==> src/rtl/uart_prog_loader_if.sv <==
// uart_prog_loader_if: instruction-memory write port driven by the UART loader
interface uart_prog_loader_if #(
  parameter int ADDR_W = 10,
  parameter int DATA_W = 32
);
  logic              mem_we;
  logic [ADDR_W-1:0] mem_addr;
  logic [DATA_W-1:0] mem_wdata;
  modport master (output mem_we, mem_addr, mem_wdata);
  modport slave  (input  mem_we, mem_addr, mem_wdata);
endinterface

==> src/rtl/uart_prog_loader.sv <==
// uart_prog_loader: 8N1 receiver plus frame loader writing little-endian words to instruction memory
module uart_prog_loader #(
  parameter int CLK_DIV     = 434,
  parameter int DATA_W      = 32,
  parameter int ADDR_W      = 10,
  parameter int TIMEOUT_CYC = 1_000_000
) (
  input  logic                CLK,
  input  logic                RESET,
  input  logic                uart_rx_pin,
  uart_prog_loader_if.master  mem,
  output logic                wait_transport,
  output logic                done,
  output logic [1:0]          err_code,
  output logic [ADDR_W:0]     word_count
);
  localparam int BPW = DATA_W / 8;
  localparam int LW  = BPW > 1 ? $clog2(BPW) : 1;
  localparam int CW  = $clog2(CLK_DIV);
  localparam int TW  = $clog2(TIMEOUT_CYC + 1);

  typedef enum logic [1:0] {RX_IDLE, RX_START, RX_DATA, RX_STOP} rx_state_t;
  typedef enum logic [2:0] {L_IDLE, L_LEN0, L_LEN1, L_DATA, L_CSUM, L_DONE, L_ERR} ld_state_t;

  rx_state_t rx_st, rx_st_n;
  logic [2:0] sync;
  logic [CW-1:0] cnt, cnt_n;
  logic [2:0] bit_idx, bit_idx_n;
  logic [7:0] rx_byte, sh_n;
  logic rx_valid, rx_valid_n, rx_ferr, rx_ferr_n;
  logic line, fall;

  ld_state_t ld_st, ld_st_n;
  logic [15:0] len, len_n, len_hi;
  logic [7:0] chk, chk_n;
  logic [LW-1:0] lane, lane_n;
  logic [DATA_W-1:0] wbuf, wbuf_n, wnew, wdata_q, wdata_n;
  logic [ADDR_W-1:0] addr_q, addr_n;
  logic [TW-1:0] tcnt, tcnt_n;
  logic [ADDR_W:0] wc_n;
  logic [1:0] err_n;
  logic wt_n, done_n, we_q, we_n;
  logic in_frame, len_ovf, lane_last, last_word;

  // sync[1] is the synchronised line, sync[2] its value one clock earlier
  assign line = sync[1];
  assign fall = sync[2] & ~sync[1];

  always_comb begin
    rx_st_n = rx_st;
    cnt_n = cnt - CW'(1);
    bit_idx_n = bit_idx;
    sh_n = rx_byte;
    rx_valid_n = 1'b0;
    rx_ferr_n = 1'b0;
    case (rx_st)
      RX_IDLE: begin
        cnt_n = CW'(CLK_DIV / 2 - 1);
        rx_st_n = fall ? RX_START : RX_IDLE;
      end
      RX_START: if (cnt == '0) begin
        cnt_n = CW'(CLK_DIV - 1);
        bit_idx_n = '0;
        rx_st_n = line ? RX_IDLE : RX_DATA;
      end
      RX_DATA: if (cnt == '0) begin
        cnt_n = CW'(CLK_DIV - 1);
        sh_n = {line, rx_byte[7:1]};
        bit_idx_n = bit_idx + 3'd1;
        rx_st_n = bit_idx == 3'd7 ? RX_STOP : RX_DATA;
      end
      default: if (cnt == '0) begin
        rx_valid_n = line;
        rx_ferr_n = ~line;
        rx_st_n = RX_IDLE;
      end
    endcase
  end

  assign in_frame  = ld_st inside {L_LEN0, L_LEN1, L_DATA, L_CSUM};
  assign len_hi    = {rx_byte, len[7:0]};
  assign len_ovf   = 32'(len_hi) > (32'd1 << ADDR_W);
  assign lane_last = lane == LW'(BPW - 1);
  assign last_word = 32'(word_count) + 32'd1 == 32'(len);

  always_comb begin
    ld_st_n = ld_st;
    len_n = len;
    chk_n = chk;
    lane_n = lane;
    wbuf_n = wbuf;
    wt_n = wait_transport;
    done_n = done;
    err_n = err_code;
    wc_n = word_count;
    we_n = 1'b0;
    addr_n = addr_q;
    wdata_n = wdata_q;
    tcnt_n = (in_frame && !rx_valid) ? tcnt + TW'(1) : '0;
    wnew = wbuf;
    wnew[8*int'(lane) +: 8] = rx_byte;
    if (!in_frame) begin
      if (rx_valid && rx_byte == 8'hA5) begin
        ld_st_n = L_LEN0;
        wt_n = 1'b1;
        done_n = 1'b0;
        err_n = 2'b00;
        wc_n = '0;
        addr_n = '0;
        chk_n = '0;
        lane_n = '0;
      end
    end else if (rx_ferr) begin
      ld_st_n = L_ERR;
      wt_n = 1'b0;
      err_n = 2'b01;
    end else if (rx_valid) begin
      chk_n = chk ^ rx_byte;
      case (ld_st)
        L_LEN0: begin
          len_n[7:0] = rx_byte;
          ld_st_n = L_LEN1;
        end
        L_LEN1: begin
          len_n = len_hi;
          ld_st_n = len_ovf ? L_ERR : (len_hi == 16'd0 ? L_CSUM : L_DATA);
          err_n = len_ovf ? 2'b11 : 2'b00;
          wt_n = !len_ovf;
        end
        L_DATA: begin
          wbuf_n = wnew;
          lane_n = lane_last ? '0 : lane + LW'(1);
          if (lane_last) begin
            we_n = 1'b1;
            addr_n = word_count[ADDR_W-1:0];
            wdata_n = wnew;
            wc_n = word_count + (ADDR_W+1)'(1);
            ld_st_n = last_word ? L_CSUM : L_DATA;
          end
        end
        default: begin
          ld_st_n = chk == rx_byte ? L_DONE : L_ERR;
          done_n = chk == rx_byte;
          err_n = chk == rx_byte ? 2'b00 : 2'b10;
          wt_n = 1'b0;
        end
      endcase
    end else if (tcnt == TW'(TIMEOUT_CYC - 1)) begin
      ld_st_n = L_ERR;
      wt_n = 1'b0;
      err_n = 2'b11;
    end
  end

  always_ff @(posedge CLK or negedge RESET) begin
    if (!RESET) begin
      sync <= 3'b111;
      rx_st <= RX_IDLE;
      cnt <= '0;
      bit_idx <= '0;
      rx_byte <= '0;
      rx_valid <= 1'b0;
      rx_ferr <= 1'b0;
      ld_st <= L_IDLE;
      len <= '0;
      chk <= '0;
      lane <= '0;
      wbuf <= '0;
      tcnt <= '0;
      wait_transport <= 1'b0;
      done <= 1'b0;
      err_code <= 2'b00;
      word_count <= '0;
      we_q <= 1'b0;
      addr_q <= '0;
      wdata_q <= '0;
    end else begin
      sync <= {sync[1:0], uart_rx_pin};
      rx_st <= rx_st_n;
      cnt <= cnt_n;
      bit_idx <= bit_idx_n;
      rx_byte <= sh_n;
      rx_valid <= rx_valid_n;
      rx_ferr <= rx_ferr_n;
      ld_st <= ld_st_n;
      len <= len_n;
      chk <= chk_n;
      lane <= lane_n;
      wbuf <= wbuf_n;
      tcnt <= tcnt_n;
      wait_transport <= wt_n;
      done <= done_n;
      err_code <= err_n;
      word_count <= wc_n;
      we_q <= we_n;
      addr_q <= addr_n;
      wdata_q <= wdata_n;
    end
  end

  assign mem.mem_we    = we_q;
  assign mem.mem_addr  = addr_q;
  assign mem.mem_wdata = wdata_q;
endmodule

==> src/flat_wrapper.sv <==
// flat-port wrapper written by rule: the top's interface ports become plain ports
module uart_prog_loader_flat 
#(
  parameter int CLK_DIV     = 434,
  parameter int DATA_W      = 32,
  parameter int ADDR_W      = 10,
  parameter int TIMEOUT_CYC = 1_000_000
)
  (CLK, RESET, uart_rx_pin, wait_transport, done, err_code, word_count, mem_mem_we, mem_mem_addr, mem_mem_wdata);
  uart_prog_loader_if #(.ADDR_W(ADDR_W), .DATA_W(DATA_W)) mem_i ();
  input  logic CLK;
  input  logic RESET;
  input  logic uart_rx_pin;
  output logic wait_transport;
  output logic done;
  output logic [1:0] err_code;
  output logic [ADDR_W:0] word_count;
  output wire logic [$bits(mem_i.mem_we)-1:0] mem_mem_we;
  output wire logic [$bits(mem_i.mem_addr)-1:0] mem_mem_addr;
  output wire logic [$bits(mem_i.mem_wdata)-1:0] mem_mem_wdata;
  assign mem_mem_we = mem_i.mem_we;
  assign mem_mem_addr = mem_i.mem_addr;
  assign mem_mem_wdata = mem_i.mem_wdata;
  uart_prog_loader #(.CLK_DIV(CLK_DIV), .DATA_W(DATA_W), .ADDR_W(ADDR_W), .TIMEOUT_CYC(TIMEOUT_CYC)) u_core (.CLK(CLK), .RESET(RESET), .uart_rx_pin(uart_rx_pin), .mem(mem_i), .wait_transport(wait_transport), .done(done), .err_code(err_code), .word_count(word_count));
endmodule
==> config.mk <==
export PLATFORM = ihp-sg13g2
export DESIGN_NAME = uart_prog_loader_flat
export DESIGN_NICKNAME = d
export VERILOG_FILES = /design/src/rtl/uart_prog_loader_if.sv /design/src/rtl/uart_prog_loader.sv /design/src/flat_wrapper.sv
export SDC_FILE = /design/constraint.sdc
export NUM_CORES = 1
export LEC_CHECK = 0
export BUFFER_PORTS_ARGS = -buffer_cell sg13g2_buf_2
export CAP_MARGIN = 25
export CORE_ASPECT_RATIO = 0.6
export CORE_MARGIN = 22
export CORE_UTILIZATION = 50
export CTS_BUF_LIST = sg13g2_buf_4 sg13g2_buf_8
export DETAILED_ROUTE_END_ITERATION = 10
export HOLD_SLACK_MARGIN = 0.08
export PLACE_DENSITY = 0.74
export SLEW_MARGIN = 20
export SYNTH_ARGS = -nofsm -noshare
export SYNTH_HDL_FRONTEND = slang
export SYNTH_SLANG_ARGS = --single-unit
==> constraint.sdc <==
create_clock -name CLK -period 1.4 [get_ports CLK]
set_input_delay 0.28 -clock CLK [delete_from_list [all_inputs] [get_ports CLK]]
set_output_delay 0.28 -clock CLK [all_outputs]
set_load 0.03 [all_outputs]
==> results of run 1 <==
[per-stage QoR]
stage          instances  utilization  TNS (ps)  instance area [um2]
6_report             885        0.606     -18.3                16000
5_1_grt              885        0.606      -521                16000
4_1_cts              872        0.595     -20.4                15700
3_5_place_dp         816        0.549      -291                14500
3_3_place_gp         816        0.549      -204                14500
2_1_floorplan        692            -      -520                13600
[worst paths after layout]
kind | end | start | cells after the start | slack, ps
max | u_core.ld_st[1]$_DFFE_PN0P_ | u_core.word_count[3]$_DFFE_PN0P_ | 8 | -20
min | u_core.sync[1]$_DFF_PN1_ | u_core.sync[0]$_DFF_PN1_ | 0 | 190
max reg2reg | u_core.ld_st[1]$_DFFE_PN0P_ | u_core.word_count[3]$_DFFE_PN0P_ | 8 | -20
min reg2reg | u_core.sync[1]$_DFF_PN1_ | u_core.sync[0]$_DFF_PN1_ | 0 | 190
max in group asynchronous | u_core.tcnt[16]$_DFF_PN0_ | RESET | 3 | 710
min in group asynchronous | u_core.len[0]$_DFFE_PN0P_ | RESET | 2 | 360
[cells in the final DEF (no fill, tap or decap), drive strengths merged]
master and n:
xnor2 15, nand4 15, and2 14, nand2b 24, nor2b 6, a21oi 17, nor3 18, or2 6
or4 2, dlygate4sd3 1, nor2 56, xor2 20, dfrbpq 158, buf 248, o21ai 67, nand3b 6
nand2 38, inv 29, nand3 15, and3 2, a221oi 2, and4 3, a22oi 15, mux2 82
a21o 7, or3 6, nor4 13
[layout make-up]
cell class | count | area (um2)
clock inverter | 5 | 27.2
multi-input combinational | 449 | 5170
clock buffer | 49 | 1160
timing repair buffer | 200 | 1780
fill | 1284 | 10400
sequential | 158 | 7770
inverter | 24 | 134
[power by group]
part           switching (mW)  internal (mW)
logic                   0.147         0.0995
registers              0.0386           6.25
clock network            1.35           2.57
total                    1.54           8.91
[state kept, by name, summed over array words and instances, names as in the netlist, 2 cells and up]
register	count
u_core.mem.mem_wdata	32
u_core.wbuf	24
u_core.tcnt	20
u_core.len	16
u_core.word_count	11
u_core.mem.mem_addr	10
u_core.cnt	9
u_core.chk	8
u_core.rx_byte	8
u_core.bit_idx	3
u_core.ld_st	3
u_core.sync	3
u_core.err_code	2
u_core.lane	2
u_core.rx_st	2
[layer usage]
| layer | vias up | GRT usage |
|---|---|---|
| Metal4 | 0 | 0.000817 |
| Metal1 | 2891 | - |
| Metal3 | 86 | 0.127 |
| Metal2 | 2577 | 0.170 |
| Metal5 | - | 0 |
[cell families (layout without fill, tap and decap cells)]
group,after synthesis,after routing,synth area share
and+or+nand+nor,224,224,0.151
DFF,158,158,0.572
AOI/OAI and AO/OA,108,108,0.0771
buffers and inverters,85,278,0.0518
muxes,82,82,0.110
xor gates and xnor gates,35,35,0.0376
[timing repair]
action | CTS | global route
hold buffers | 1 | 0
setup endpoints to repair | 5 | 81
gates resized for setup | 2 | 49
setup buffers | 1 | 13
endpoints found under the hold margin | 1 | 0
pin swaps | 6 | 25
==> flow_metrics.env, run 1 <==
export IMPL_status="finished with violations"
export IMPL_violations="max-fanout violations, negative setup slack"
export IMPL_io_pins=61
export IMPL_die_h_um=171
export IMPL_hp_class="reg -> reg"
export IMPL_slew_viol_final=0
export IMPL_gp_congestion=0.517
export IMPL_yosys_area_top_type_share=0.572
export IMPL_synth_cell_types=32
export IMPL_clockRootBuffer="buf_8"
export IMPL_dr_pass1_iters=4
export IMPL_cap_violations=0
export IMPL_yosysWarnings=1
export IMPL_core_um2=26500
export IMPL_grt_total_usage=0.0733
export IMPL_drive_gt1_frac=0.219
export IMPL_synth_ff_type="dfrbpq_1"
export IMPL_skew_ps=6.17
export IMPL_die_x_um=256
export IMPL_timing_hold_ws_ps=191
export IMPL_cp_arrival_ps=1590
export IMPL_grt_max_degree=17
export IMPL_n_antenna_cell=0
export IMPL_route_metal4_wl_um=420
export IMPL_syn_avg_cell_area_um2=19.5
export IMPL_power_total_mw=10.5
export IMPL_cp_max_fo=4
export IMPL_synthTopCellsByArea="dfrbpq_1 57%, mux2_1 11%, o21ai_1 4.5%"
export IMPL_antenna_found_initial=0
export IMPL_period_minus_slack_ps=1420
export IMPL_cts_buffers=49
export IMPL_setup_viol=1
export IMPL_grt_pass1_wl_mm=38.1
export IMPL_wirelength_mm=24.4
export IMPL_fin_ws_ps=-18.3
export IMPL_drc=0
export IMPL_syn_inst=692
export IMPL_ir_worst_vdd_mv=6.91
export IMPL_cts_num_sinks=158
export IMPL_crit_type="reg -> reg"
export IMPL_insertion_delay_ps=300
export IMPL_syn2layout_area_growth_pct=18.6
export IMPL_n_tap_cell=0
export IMPL_initial_utilization=0.511
export IMPL_cts_tree="built"
export IMPL_worst_pin_slew_ps=285
export IMPL_relSlewSlack=0.886
export IMPL_crit_top_cell="nand4_1"
export IMPL_critPathLaunchType="register"
export IMPL_pwr_density_cell_nw_per_um2=652
export IMPL_grt_pass1_vias=5870
export IMPL_drt_iter0_drc=190
export IMPL_clock_fmax_mhz=705
export IMPL_grt_setup_unrepaired="yes"
export IMPL_hold_viol=0
export IMPL_cp_required_ps=1570
export IMPL_synthTopCellsByCount="158 x dfrbpq_1, 82 x mux2_1, 67 x o21ai_1"
export IMPL_endpoint_kind="register"
export IMPL_drv_fanout=1
export IMPL_wl_metal3_mm=11.6
export IMPL_drtAntennaViolNets=0
export IMPL_htreeDepth=5
export IMPL_via_per_inst=6.28
export IMPL_cp_slowest_cell="and4_2"
export IMPL_highest_layer="Metal4"
export IMPL_synth_area_um2=13500
export IMPL_yosysSeqAreaShare=0.572
export IMPL_syn_nets=695
export IMPL_die_area_um2=43900
export IMPL_cts_buffer_depth=3
export IMPL_wl_metal2_mm=12.3
export IMPL_worst_path_buf_inv=1
export IMPL_dp_slack_ps=-88.0
export IMPL_port_buffers=60
export IMPL_vias=5554
export IMPL_synth_area_leader_cell="dfrbpq_1"
export IMPL_hpwl_mm=17.9
export IMPL_grt_overflow_total=0
export IMPL_crit_family="simple AND/OR/NAND/NOR gates"
export IMPL_rows=33
export IMPL_clk_pin_slew_ps=30
export IMPL_total_leakage_power_nw=768
export IMPL_yosysMostFrequentCell="dfrbpq_1"
export IMPL_cp_slowest_stage_delay_ps=210
export IMPL_finalNetCount=885
export IMPL_wire_per_inst_um=27.6
export IMPL_cp_cell_sequence="and4_2, nand4_1, xnor2_1, nand4_1, buf_2, or3_1, a221oi_1, o21ai_1"
export IMPL_ys_ff_latch=158
export IMPL_period_share=1.01
Note: power is estimated with default switching activity, not from simulation.
==> inputs of run 2 (changes only) <==
--- a/config.mk
+++ b/config.mk
@@ -8,12 +8,12 @@
 export BUFFER_PORTS_ARGS = -buffer_cell sg13g2_buf_2
 export CAP_MARGIN = 25
 export CORE_ASPECT_RATIO = 0.6
-export CORE_MARGIN = 22
+export CORE_MARGIN = 20
 export CORE_UTILIZATION = 50
 export CTS_BUF_LIST = sg13g2_buf_4 sg13g2_buf_8
 export DETAILED_ROUTE_END_ITERATION = 10
 export HOLD_SLACK_MARGIN = 0.08
-export PLACE_DENSITY = 0.74
+export PLACE_DENSITY = 0.85
 export SLEW_MARGIN = 20
 export SYNTH_ARGS = -nofsm -noshare
 export SYNTH_HDL_FRONTEND = slang
==> run 2 against run 1 <==
  * The run still ends with max-fanout violations, negative setup slack unresolved
  * Clock power is essentially flat
  * Flip-flop and latch count unchanged
  * Sequential share of layout area down 0.23 points
  * Clock-buffer cell count unchanged
  * Die area shrank 3.9%
  * Combinational power about the same
  * Global-route usage is 0.22 points higher
  * Final cell count up 0.11%
  * Setup slack better by 1.0 ps
==> flow_metrics.env, run 2 (synthesized netlist as in run 1, its figures left out) <==
export IMPL_cp_slowest_stage_delay_ps=220
export IMPL_grt_total_usage=0.0755
export IMPL_register_area_um2=7770
export IMPL_drv_fanout=1
export IMPL_vias=5642
export IMPL_power_total_mw=10.5
export IMPL_drtAntennaViolNets=0
export IMPL_rows=32
export IMPL_pwr_density_cell_nw_per_um2=650
export IMPL_dr_pass1_iters=4
export IMPL_drt_iter0_drc=250
export IMPL_endpoint_kind="register"
export IMPL_die_x_um=252
export IMPL_cts_buffer_depth=3
export IMPL_period_share=1.01
export IMPL_stdcell_count=886
export IMPL_hp_class="reg -> reg"
export IMPL_io_pins=61
export IMPL_period_minus_slack_ps=1420
export IMPL_hpwl_mm=18.0
export IMPL_wirelength_mm=24.8
export IMPL_finalNetCount=886
export IMPL_layout_common_cells="143 x dfrbpq_1, 94 x buf_1, 86 x buf_2"
export IMPL_ir_worst_vdd_mv=12.4
export IMPL_relSlewSlack=0.898
export IMPL_cap_violations=0
export IMPL_antenna_found_initial=0
export IMPL_skew_ps=7.07
export IMPL_via_per_inst=6.37
export IMPL_total_leakage_power_nw=714
export IMPL_port_buffers=60
export IMPL_grt_overflow_total=0
export IMPL_clk_pin_slew_ps=30
export IMPL_cp_max_fo=8
export IMPL_cp_arrival_ps=1600
export IMPL_cts_tree="built"
export IMPL_die_area_um2=42200
export IMPL_finalSetupTns_ps=-17.3
export IMPL_largest_reg_flops=32
export IMPL_grt_pass1_wl_mm=38.0
export IMPL_fill_cells=1194
export IMPL_core_um2=25600
export IMPL_place_area_um2=14600
export IMPL_clockRootBuffer="buf_8"
export IMPL_hold_viol=0
export IMPL_insertion_delay_ps=300
export IMPL_gp_congestion=0.525
export IMPL_initial_utilization=0.528
export IMPL_status="finished with violations"
export IMPL_grt_max_degree=17
export IMPL_drive_gt1_frac=0.222
export IMPL_layout_commonest_cell="dfrbpq_1"
export IMPL_multi_input_area_um2=5170
export IMPL_syn2layout_area_growth_pct=19.1
export IMPL_htreeDepth=5
export IMPL_dpl_cell_count=811
export IMPL_cts_num_sinks=158
export IMPL_fin_ws_ps=-17.3
export IMPL_setup_viol=1
export IMPL_postLayoutCoreUtil=0.629
export IMPL_grt_setup_unrepaired="yes"
export IMPL_violations="max-fanout violations, negative setup slack"
export IMPL_worst_pin_slew_ps=257
export IMPL_dp_slack_ps=-64.4
export IMPL_cts_buffers=49
export IMPL_n_antenna_cell=0
export IMPL_final_area_um2=16100
export IMPL_drc=0
export IMPL_slew_viol_final=0
export IMPL_crit_type="reg -> reg"
export IMPL_wire_per_inst_um=28.0
export IMPL_critPathLaunchType="register"
export IMPL_timing_hold_ws_ps=197
export IMPL_n_tap_cell=0
export IMPL_crit_top_cell="o21ai_1"
export IMPL_cp_slowest_cell="dfrbpq_2"
export IMPL_cp_required_ps=1580
export IMPL_grt_pass1_vias=5904
export IMPL_die_h_um=167
export IMPL_clock_fmax_mhz=706
export IMPL_cp_cell_sequence="buf_2, xor2_1, a21oi_1, o21ai_1, nand4_1, or3_1, a221oi_1, o21ai_1"
-- run 2: final cells by class --
cell class / count / area share
clock buffer: 49 / 0.0718
clock inverter: 5 / 0.00169
inverter: 24 / 0.00834
multi-input combinational: 449 / 0.321
sequential: 158 / 0.482
timing repair buffer: 201 / 0.115
-- run 2: worst paths after layout --
path                                             startpoint                              endpoint  slack (ps)  depth (start not counted)
min reg2reg                        u_core.sync[0]$_DFF_PN1_              u_core.sync[1]$_DFF_PN1_         200                          0
min in group asynchronous                             RESET  u_core.mem.mem_wdata[11]$_DFFE_PN0P_         350                          2
max                        u_core.word_count[1]$_DFFE_PN0P_           u_core.ld_st[1]$_DFFE_PN0P_         -20                          8
max reg2reg                u_core.word_count[1]$_DFFE_PN0P_           u_core.ld_st[1]$_DFFE_PN0P_         -20                          8
max in group asynchronous                             RESET    u_core.mem.mem_addr[4]$_DFFE_PN0P_         690                          3
min                                u_core.sync[0]$_DFF_PN1_              u_core.sync[1]$_DFF_PN1_         200                          0
-- run 2: what timing repair did --
item / in CTS / in global routing
setup buffers: 1 / 19
gates cloned: 0 / 0
pin swaps: 4 / 27
gates resized for setup: 7 / 44
endpoints found under the hold margin: 1 / 0
setup endpoints to repair: 10 / 94
hold buffers: 1 / 0
-- run 2: worst max-delay path: cells and delay by family, from the launching register on --
kind,cells,cell delay [ps]
AO/OA/AOI/OAI,4,440
buffers and inverters,1,120
flip-flops,1,220
AND/OR/NAND/NOR,2,410
XOR/XNOR,1,110
-- run 2: where the power goes --
group          switching [mW]  internal (mW)  total (mW)
Sequential             0.0428           6.24        6.29
Clock                    1.36           2.57        3.93
Combinational           0.138          0.106       0.244
-- run 2: metal layers --
metal	vias to the layer above	GRT usage	routed length, um
Metal1	2882	-	-
Metal2	2638	0.162	11600
Metal3	120	0.142	12700
Metal4	2	0	551
Metal5	-	0	48
==> inputs of run 3 (changes only) <==
--- a/config.mk
+++ b/config.mk
@@ -12,6 +12,7 @@
 export CORE_UTILIZATION = 50
 export CTS_BUF_LIST = sg13g2_buf_4 sg13g2_buf_8
 export DETAILED_ROUTE_END_ITERATION = 10
+export GPL_TIMING_DRIVEN = 0
 export HOLD_SLACK_MARGIN = 0.08
 export PLACE_DENSITY = 0.85
 export SLEW_MARGIN = 20
==> run 3 against run 2 <==
  * The run still ends with max-fanout violations, negative setup slack unresolved
  * Register-to-register slack worse by 80 ps
  * Critical path depth up 2
  * First-iteration DRC count up 11%
  * Flip-flop and latch count unchanged
  * Largest cell class unchanged
  * Die area unchanged
  * Global-route usage up 0.74 points
  * Power up 0.13%
  * Clock skew up 2.0 ps
  * Clock-buffer cell count unchanged
  * Largest power group unchanged
  * Hold slack worse by 0.58 ps
==> flow_metrics.env, run 3 (synthesized netlist as in run 1, its figures left out) <==
export IMPL_status="finished with violations"
export IMPL_violations="max-fanout violations, negative setup slack"
export IMPL_relSlewSlack=0.876
export IMPL_grt_use_metal2=0.185
export IMPL_cp_arrival_ps=1680
export IMPL_die_h_um=167
export IMPL_largest_reg_flops=32
export IMPL_layout_commonest_cell="dfrbpq_1"
export IMPL_drive_gt1_frac=0.232
export IMPL_cp_cell_sequence="buf_8, and3_2, nand4_1, buf_2, xnor2_1, nand4_1, buf_2, or3_1, a221oi_1, o21ai_1"
export IMPL_multi_input_area_um2=5210
export IMPL_clock_fmax_mhz=669
export IMPL_crit_type="reg -> reg"
export IMPL_grt_overflow_total=0
export IMPL_wirelength_mm=27.4
export IMPL_endpoint_kind="register"
export IMPL_grt_busiest_layer="Metal2"
export IMPL_use_metal4=0.00124
export IMPL_grt_setup_unrepaired="yes"
export IMPL_cp_slowest_cell="dfrbpq_2"
export IMPL_pwr_density_cell_nw_per_um2=629
export IMPL_clockRootBuffer="buf_8"
export IMPL_dr_pass1_iters=4
export IMPL_grt_pass1_vias=6038
export IMPL_initial_utilization=0.528
export IMPL_via_per_inst=6.43
export IMPL_cp_max_fo=5
export IMPL_clk_pin_slew_ps=30
export IMPL_syn2layout_area_growth_pct=23.2
export IMPL_core_um2=25600
export IMPL_cts_tree="built"
export IMPL_layout_common_cells="138 x dfrbpq_1, 120 x buf_1, 85 x buf_2"
export IMPL_wl_metal2_mm=13.0
export IMPL_total_leakage_power_nw=695
export IMPL_wire_per_inst_um=29.7
export IMPL_n_tap_cell=0
export IMPL_finalNetCount=922
export IMPL_vias=5927
export IMPL_timing_hold_ws_ps=196
export IMPL_grt_total_usage=0.0829
export IMPL_worst_path_buf_inv=3
export IMPL_cap_violations=0
export IMPL_cts_buffer_depth=3
export IMPL_drt_iter0_drc=277
export IMPL_drc=0
export IMPL_fill_cells=1134
export IMPL_hp_class="reg -> reg"
export IMPL_final_area_um2=16700
export IMPL_cts_buffers=49
export IMPL_setup_viol=8
export IMPL_hold_viol=0
export IMPL_n_antenna_cell=0
export IMPL_port_buffers=60
export IMPL_hpwl_mm=18.5
export IMPL_cp_required_ps=1580
export IMPL_die_area_um2=42200
export IMPL_drtAntennaViolNets=0
export IMPL_die_x_um=252
export IMPL_period_minus_slack_ps=1490
export IMPL_critPathLaunchType="register"
export IMPL_drv_fanout=1
export IMPL_slew_viol_final=0
export IMPL_worst_pin_slew_ps=311
export IMPL_grt_max_degree=17
export IMPL_io_pins=61
export IMPL_wl_metal3_mm=13.4
export IMPL_cts_num_sinks=158
export IMPL_period_share=1.07
export IMPL_skew_ps=9.11
export IMPL_rows=32
export IMPL_cp_slowest_stage_delay_ps=200
export IMPL_crit_family="simple AND/OR/NAND/NOR gates"
export IMPL_gp_congestion=0.516
export IMPL_htreeDepth=5
export IMPL_antenna_found_initial=0
export IMPL_grt_pass1_wl_mm=41.2
export IMPL_grt_use_metal3=0.149
export IMPL_register_area_um2=7780
export IMPL_ir_worst_vdd_mv=7.58
export IMPL_insertion_delay_ps=300
export IMPL_route_metal4_wl_um=977
export IMPL_place_area_um2=14600
export IMPL_fin_ws_ps=-94.1
[run 3: through the flow]
stage	setup WS, ps	util	setup TNS [ps]	power (mW)	std cells
final	-94.1	0.650	-349	10.5	922
after global routing	-198	0.650	-2310	10.7	922
after CTS	-189	0.641	-2500	10.5	905
after detailed placement	-554	0.569	-22330	6.55	813
after global placement	-1010	0.552	-159610	6.54	752
after floorplan	-69.2	-	-520	6.45	692
[run 3: final cells by class]
type                    instances  share of cell area
clock inverters                 5             0.00163
inverters                      24             0.00784
flip-flops and latches        158               0.467
plain buffers                  43              0.0273
repair buffers                194               0.114
multi-input cells             449               0.313
clock buffers                  49              0.0694
[run 3: metal layers]
metal	share of wire	up-vias
Metal5	0.00069	-
Metal4	0.036	4
Metal3	0.49	209
Metal2	0.47	2752
Metal1	-	2962
[run 3: path summary, 6_finish.rpt]
| check | startpoint | cells past startpoint | slack, ps | endpoint |
|---|---|---|---|---|
| max | u_core.word_count[1]$_DFFE_PN0P_ | 10 | -90 | u_core.ld_st[1]$_DFFE_PN0P_ |
| min | u_core.sync[0]$_DFF_PN1_ | 0 | 200 | u_core.sync[1]$_DFF_PN1_ |
| max in group asynchronous | RESET | 5 | 270 | u_core.err_code[0]$_DFFE_PN0P_ |
| max reg2reg | u_core.word_count[1]$_DFFE_PN0P_ | 10 | -90 | u_core.ld_st[1]$_DFFE_PN0P_ |
| min in group asynchronous | RESET | 3 | 470 | u_core.wbuf[5]$_DFFE_PN0P_ |
| min reg2reg | u_core.sync[0]$_DFF_PN1_ | 0 | 200 | u_core.sync[1]$_DFF_PN1_ |
[run 3: power breakdown]
group          internal [mW]  switching, mW
Clock                   2.57           1.37
Sequential              6.25         0.0449
Combinational          0.100          0.143
[run 3: timing repair]
action | in CTS | in global routing
hold buffers | 1 | 0
pin swaps | 36 | 38
endpoints found under the setup margin | 106 | 81
setup buffers | 49 | 30
cloned | 0 | 0
endpoints found under the hold margin | 1 | 0
resized for setup | 70 | 40
